$ cat config.mk
export PLATFORM = ihp-sg13g2
export DESIGN_NAME = mem_block_xfer
export DESIGN_NICKNAME = d
export VERILOG_FILES = /design/src/rtl/mem_block_xfer.sv
export SDC_FILE = /design/constraint.sdc
export NUM_CORES = 2
export LEC_CHECK = 0
export BUFFER_PORTS_ARGS = -buffer_cell sg13g2_buf_4
export CELL_PAD_IN_SITES_DETAIL_PLACEMENT = 2
export CELL_PAD_IN_SITES_GLOBAL_PLACEMENT = 2
export CORE_UTILIZATION = 40
export CTS_CLUSTER_SIZE = 4
export DETAILED_ROUTE_END_ITERATION = 16
export PLACE_DENSITY_LB_ADDON = 0.25
export SKIP_CTS_REPAIR_TIMING = 1
export SYNTH_ARGS = -nofsm -noshare
export SYNTH_HDL_FRONTEND = slang
export SYNTH_SLANG_ARGS = --single-unit
$ cat constraint.sdc
create_clock -name clk -period 52.2 [get_ports clk]
set_input_delay 10.44 -clock clk [delete_from_list [all_inputs] [get_ports clk]]
set_output_delay 10.44 -clock clk [all_outputs]
set_load 0.02 [all_outputs]
$ cat src/rtl/mem_block_xfer.sv
`default_nettype none
// ============================================================================
//  Module      : mem_block_xfer
//  Description : Splits whole-block fill/writeback requests into word-serial
//                memory accesses and reassembles fill data into one line.
//  Revision    : 1.0 - initial release
// ============================================================================
module mem_block_xfer #(
    parameter int BLOCK_ADDR_W    = 20,
    parameter int WORDS_PER_BLOCK = 16,
    parameter int WORD_W          = 32,
    parameter int OFF_W           = $clog2(WORDS_PER_BLOCK)
) (
    input  logic                              clk,
    input  logic                              rst,
    input  logic                              req_valid,
    output logic                              req_ready,
    input  logic                              req_write,
    input  logic [BLOCK_ADDR_W-1:0]           req_block_addr,
    input  logic [WORDS_PER_BLOCK*WORD_W-1:0] req_wdata,
    output logic                              resp_valid,
    input  logic                              resp_ready,
    output logic [WORDS_PER_BLOCK*WORD_W-1:0] resp_rdata,
    output logic                              mem_req_valid,
    input  logic                              mem_req_ready,
    output logic                              mem_we,
    output logic [BLOCK_ADDR_W+OFF_W-1:0]     mem_addr,
    output logic [WORD_W-1:0]                 mem_wdata,
    input  logic                              mem_rvalid,
    input  logic [WORD_W-1:0]                 mem_rdata,
    output logic                              err
);

    localparam logic [1:0] c_st_idle = 2'd0;
    localparam logic [1:0] c_st_wr   = 2'd1;
    localparam logic [1:0] c_st_rd   = 2'd2;
    localparam logic [1:0] c_st_resp = 2'd3;

    localparam int               c_last_i  = WORDS_PER_BLOCK - 1;
    localparam int               c_words_i = WORDS_PER_BLOCK;
    localparam logic [OFF_W:0]   c_last    = c_last_i[OFF_W:0];
    localparam logic [OFF_W:0]   c_words   = c_words_i[OFF_W:0];

    logic [1:0]                       r_state;
    logic [1:0]                       w_next;
    logic [BLOCK_ADDR_W-1:0]          r_addr;
    logic [WORDS_PER_BLOCK*WORD_W-1:0] r_wbuf;
    logic [WORDS_PER_BLOCK*WORD_W-1:0] r_line;
    logic [OFF_W:0]                   r_issue_cnt;
    logic [OFF_W:0]                   r_ret_cnt;
    logic                             r_err;

    logic                             w_accept;
    logic                             w_issue;
    logic                             w_ret_ok;
    logic                             w_spur;
    logic [OFF_W-1:0]                 w_issue_idx;
    logic [OFF_W-1:0]                 w_ret_idx;

    assign w_issue_idx = r_issue_cnt[OFF_W-1:0];
    assign w_ret_idx   = r_ret_cnt[OFF_W-1:0];
    assign w_accept    = req_valid && req_ready;
    assign w_issue     = mem_req_valid && mem_req_ready;
    // A return is only legal while a fill has reads outstanding
    assign w_ret_ok    = (r_state == c_st_rd) && mem_rvalid && (r_issue_cnt != r_ret_cnt);
    assign w_spur      = mem_rvalid && !w_ret_ok;

    always_ff @(posedge clk or posedge rst) begin
        if (rst) begin
            r_state <= c_st_idle;
        end else begin
            r_state <= w_next;
        end
    end

    always_comb begin
        w_next        = r_state;
        req_ready     = 1'b0;
        resp_valid    = 1'b0;
        mem_req_valid = 1'b0;
        mem_we        = 1'b0;
        mem_addr      = '0;
        mem_wdata     = '0;
        case (r_state)
            c_st_idle: begin
                req_ready = 1'b1;
                if (req_valid) begin
                    w_next = req_write ? c_st_wr : c_st_rd;
                end
            end
            c_st_wr: begin
                mem_req_valid = 1'b1;
                mem_we        = 1'b1;
                mem_addr      = {r_addr, w_issue_idx};
                mem_wdata     = r_wbuf[w_issue_idx*WORD_W +: WORD_W];
                if (mem_req_ready && (r_issue_cnt == c_last)) begin
                    w_next = c_st_resp;
                end
            end
            c_st_rd: begin
                mem_req_valid = (r_issue_cnt != c_words);
                if (mem_req_valid) begin
                    mem_addr = {r_addr, w_issue_idx};
                end
                if (w_ret_ok && (r_ret_cnt == c_last)) begin
                    w_next = c_st_resp;
                end
            end
            c_st_resp: begin
                resp_valid = 1'b1;
                if (resp_ready) begin
                    w_next = c_st_idle;
                end
            end
            default: w_next = c_st_idle;
        endcase
    end

    always_ff @(posedge clk or posedge rst) begin
        if (rst) begin
            r_addr      <= '0;
            r_wbuf      <= '0;
            r_line      <= '0;
            r_issue_cnt <= '0;
            r_ret_cnt   <= '0;
        end else if (w_accept) begin
            // Line is cleared here so writebacks respond with all-zero data
            r_addr      <= req_block_addr;
            r_wbuf      <= req_wdata;
            r_line      <= '0;
            r_issue_cnt <= '0;
            r_ret_cnt   <= '0;
        end else begin
            if (w_issue) begin
                r_issue_cnt <= r_issue_cnt + 1'b1;
            end
            if (w_ret_ok) begin
                r_line[w_ret_idx*WORD_W +: WORD_W] <= mem_rdata;
                r_ret_cnt <= r_ret_cnt + 1'b1;
            end
        end
    end

    always_ff @(posedge clk or posedge rst) begin
        if (rst) begin
            r_err <= 1'b0;
        end else if (w_spur) begin
            r_err <= 1'b1;
        end
    end

    assign resp_rdata = r_line;
    assign err        = r_err;

endmodule
`default_nettype wire

==> impl_metrics.json <==
{
  "critPathArrivalTime_ns": 3.46,
  "hold_violations": 0,
  "drv_cap": 0,
  "ir_drop_uv": 922.9,
  "skew_ns": 0.01951,
  "synth.distinct_cells": 35,
  "synthCells": 3683,
  "die_w_um": 500.2,
  "vias_per_cell": 6.809,
  "cts_buffers": 346,
  "yosysWarnings": 1,
  "num_vias": 36500,
  "crit_family": "buffers and inverters",
  "die_h_um": 500.2,
  "violations": "fanout limit",
  "required_ns": 41.76,
  "cp-end-kind": "output pin",
  "final_cells": 5360,
  "final_util_pct": 55.78,
  "crit_buf_inv": 7,
  "grt.overflow.total": 0,
  "layout-drive-gt1-share_pct": 28.49,
  "area_delta_synth_final_pct": 38.07,
  "root_buffer": "buf_16",
  "grt_pass1_wl_mm": 392.2,
  "start_util_pct": 40.40,
  "firstDrtPassIters": 5,
  "synthesis.nets": 4254,
  "worstSkewPairLatency_ns": 0.43,
  "grt_max_degree": 17,
  "cp-start-kind": "register",
  "rsz0062_at_grt": "false",
  "period_share_pct": 26.62,
  "drv_fanout": 1,
  "cts_buffer_depth": 4,
  "placed_cells": 4985,
  "place.gp.congestion": 0.6262,
  "drc_errors": 0,
  "antenna_left": 0,
  "wl_per_cell_um": 52.98,
  "clk_pin_slew_ns": 0.02,
  "cpPeakStageDelay_ns": 0.39,
  "status": "complete, but fails checks",
  "crit_path_top_delay_cell": "o21ai_1",
  "fp-row-count": 122,
  "leakage_nw": 7109,
  "period_needed_ns": 13.90,
  "worst_pin_slew_ns": 0.8091,
  "track_usage_pct": 14.22,
  "ys_seq_area_share_pct": 59.82,
  "slew-limit-headroom_pct": 67.73,
  "p_per_area_nw_per_um2": 34.96,
  "dpl.hpwl_mm": 219.1,
  "antenna_found_initial": 1,
  "fin_tns_setup_ns": 0,
  "tritoncts": "built",
  "io_pins": 1144,
  "coreArea_um2": 214300,
  "cts.sinks": 1057,
  "cts_max_level": 6,
  "power.total_w": 0.004178,
  "die_area_um2": 250200,
  "hp-class": "reg2reg",
  "crit_path_frequent_cell": "buf_1",
  "worst-path-max-fanout": 8,
  "io_buffers": 1143,
  "critical_path_class": "reg2out",
  "totalWireLength_mm": 284.0,
  "syn_avg_cell_area_um2": 23.50,
  "setup_viol": 0,
  "slew_violations": 0,
  "drt_iter0_markers": 2170,
  "syn_area_um2": 86570,
  "crit_chain": "buf_1, buf_1, buf_1, buf_1, buf_1, buf_1, mux4_1, nor2b_1, a21oi_1, o21ai_1, buf_4",
  "nNetsFinal": 5904,
  "max_freq_ghz": 0.07196,
  "diodes": 0,
  "grt_pass1_vias": 39680,
  "yosys_register_bits": 1057,
  "tap_cells": 0
}
[metrics by stage]
stage | hold WS, ns | setup WS (ns) | cell area [um^2]
6_report | 0.2887 | 38.30 | 119500
2_1_floorplan | 0.2979 | 23.86 | 86570
5_1_grt | 0.3054 | 38.10 | 119500
4_1_cts | 0.2885 | 38.24 | 119500
3_5_place_dp | 0.2823 | 38.80 | 102600
3_3_place_gp | 0.2788 | 38.87 | 102600
[cell families after synthesis]
kind of cell    count (synthesis)  synth area share, %
compound gates                510                5.374
xor+xnor                        9               0.1509
buf+inv                       413                5.445
flops                        1057                59.82
mux                           852                20.81
simple gates                  842                8.405
[area by class of cell]
class                           instances  area (um^2)
Fill cell                           11230        94750
Sequential cell                      1057        51780
Multi-Input combinational cell       2213        30070
Timing Repair Buffer                 1713        20730
Clock buffer                          373        16920
Clock inverter                          2        12.70
Inverter                                2        10.89
[layout by cell type (no fill, tap or decap), types with 2 or more instances in the layout]
cell,instances
dfrbpq_1,1057
nand2b_1,23
nand4_1,2
nand3_1,214
mux4_1,128
nor4_2,3
or2_1,2
buf_4,1143
a21oi_2,2
and2_1,288
mux2_1,724
nand2_1,250
nor3_1,7
a21oi_1,53
nor2b_1,35
inv_1,3
nor2_1,4
o21ai_1,450
nor2_2,2
nand3b_1,2
xnor2_1,5
a21o_1,3
buf_1,570
or4_1,2
a22oi_1,2
xor2_1,4
buf_16,373
or3_1,2
nor3_2,2
[worst reg2reg max path, delay by kind of cell, from the launching register on]
kind,cells,stage delay (ns)
flip-flops,1,0.31
multiplexers,1,0.10
buffers and inverters,12,2.27
AND/OR/NAND/NOR,3,0.39
[worst paths after layout]
path	slack, ns	from	end	cells past startpoint
max	38.30	r_issue_cnt[1]	mem_wdata[23]	11
min	0.29	resp_rdata[487]	resp_rdata[487]	2
max reg2reg	49.01	r_state[1]	resp_rdata[214]	16
min reg2reg	0.29	resp_rdata[487]	resp_rdata[487]	2
max in group asynchronous	39.30	rst	resp_rdata[288]	12
min in group asynchronous	10.33	rst	r_wbuf[0]	2
[Yosys cell counts (all sizes together)]
library cell	count	area share, %
dfrbpq	1057	60
mux2	724	15
o21ai	450	4.7
buf	411	5.4
and2	288	3.0
nand2	251	2.1
nand3	214	2.2
mux4	128	5.6
a21oi	55	0.59
nor2b	35	0.37
nand2b	23	0.24
nor3	9	0.11
nor2	6	0.059
xnor2	5	0.084
nor4	4	0.088
xor2	4	0.067
a21o	3	0.044
a22oi	2	0.025
inv	2	0.013
nand3b	2	0.029
nand4	2	0.025
or2	2	0.021
or3	2	0.029
or4	2	0.034
and3	1	0.015
and4	1	0.017
[registers in the layout, indices dropped and copies added, names as in the netlist]
name and count:
r_state 2, resp_rdata 512, r_ret_cnt 5, err 1, r_addr 20, r_wbuf 512, r_issue_cnt 5
[report_power, final]
group	switching (W)	internal, W	total, W
combinational	0.000525	0.000545	0.00107
sequential	0.000149	0.00155	0.00169
clock	0.000372	0.00104	0.00141
[routing by layer]
layer	routed length, um	GRT usage, %	up-vias
Metal4	5742	0.4862	20
Metal2	152900	35.18	18620
Metal3	124900	22.33	582
Metal1	-	-	17280
Metal5	474	0.03923	-
No activity file was read; power rests on OpenSTA's default activity.
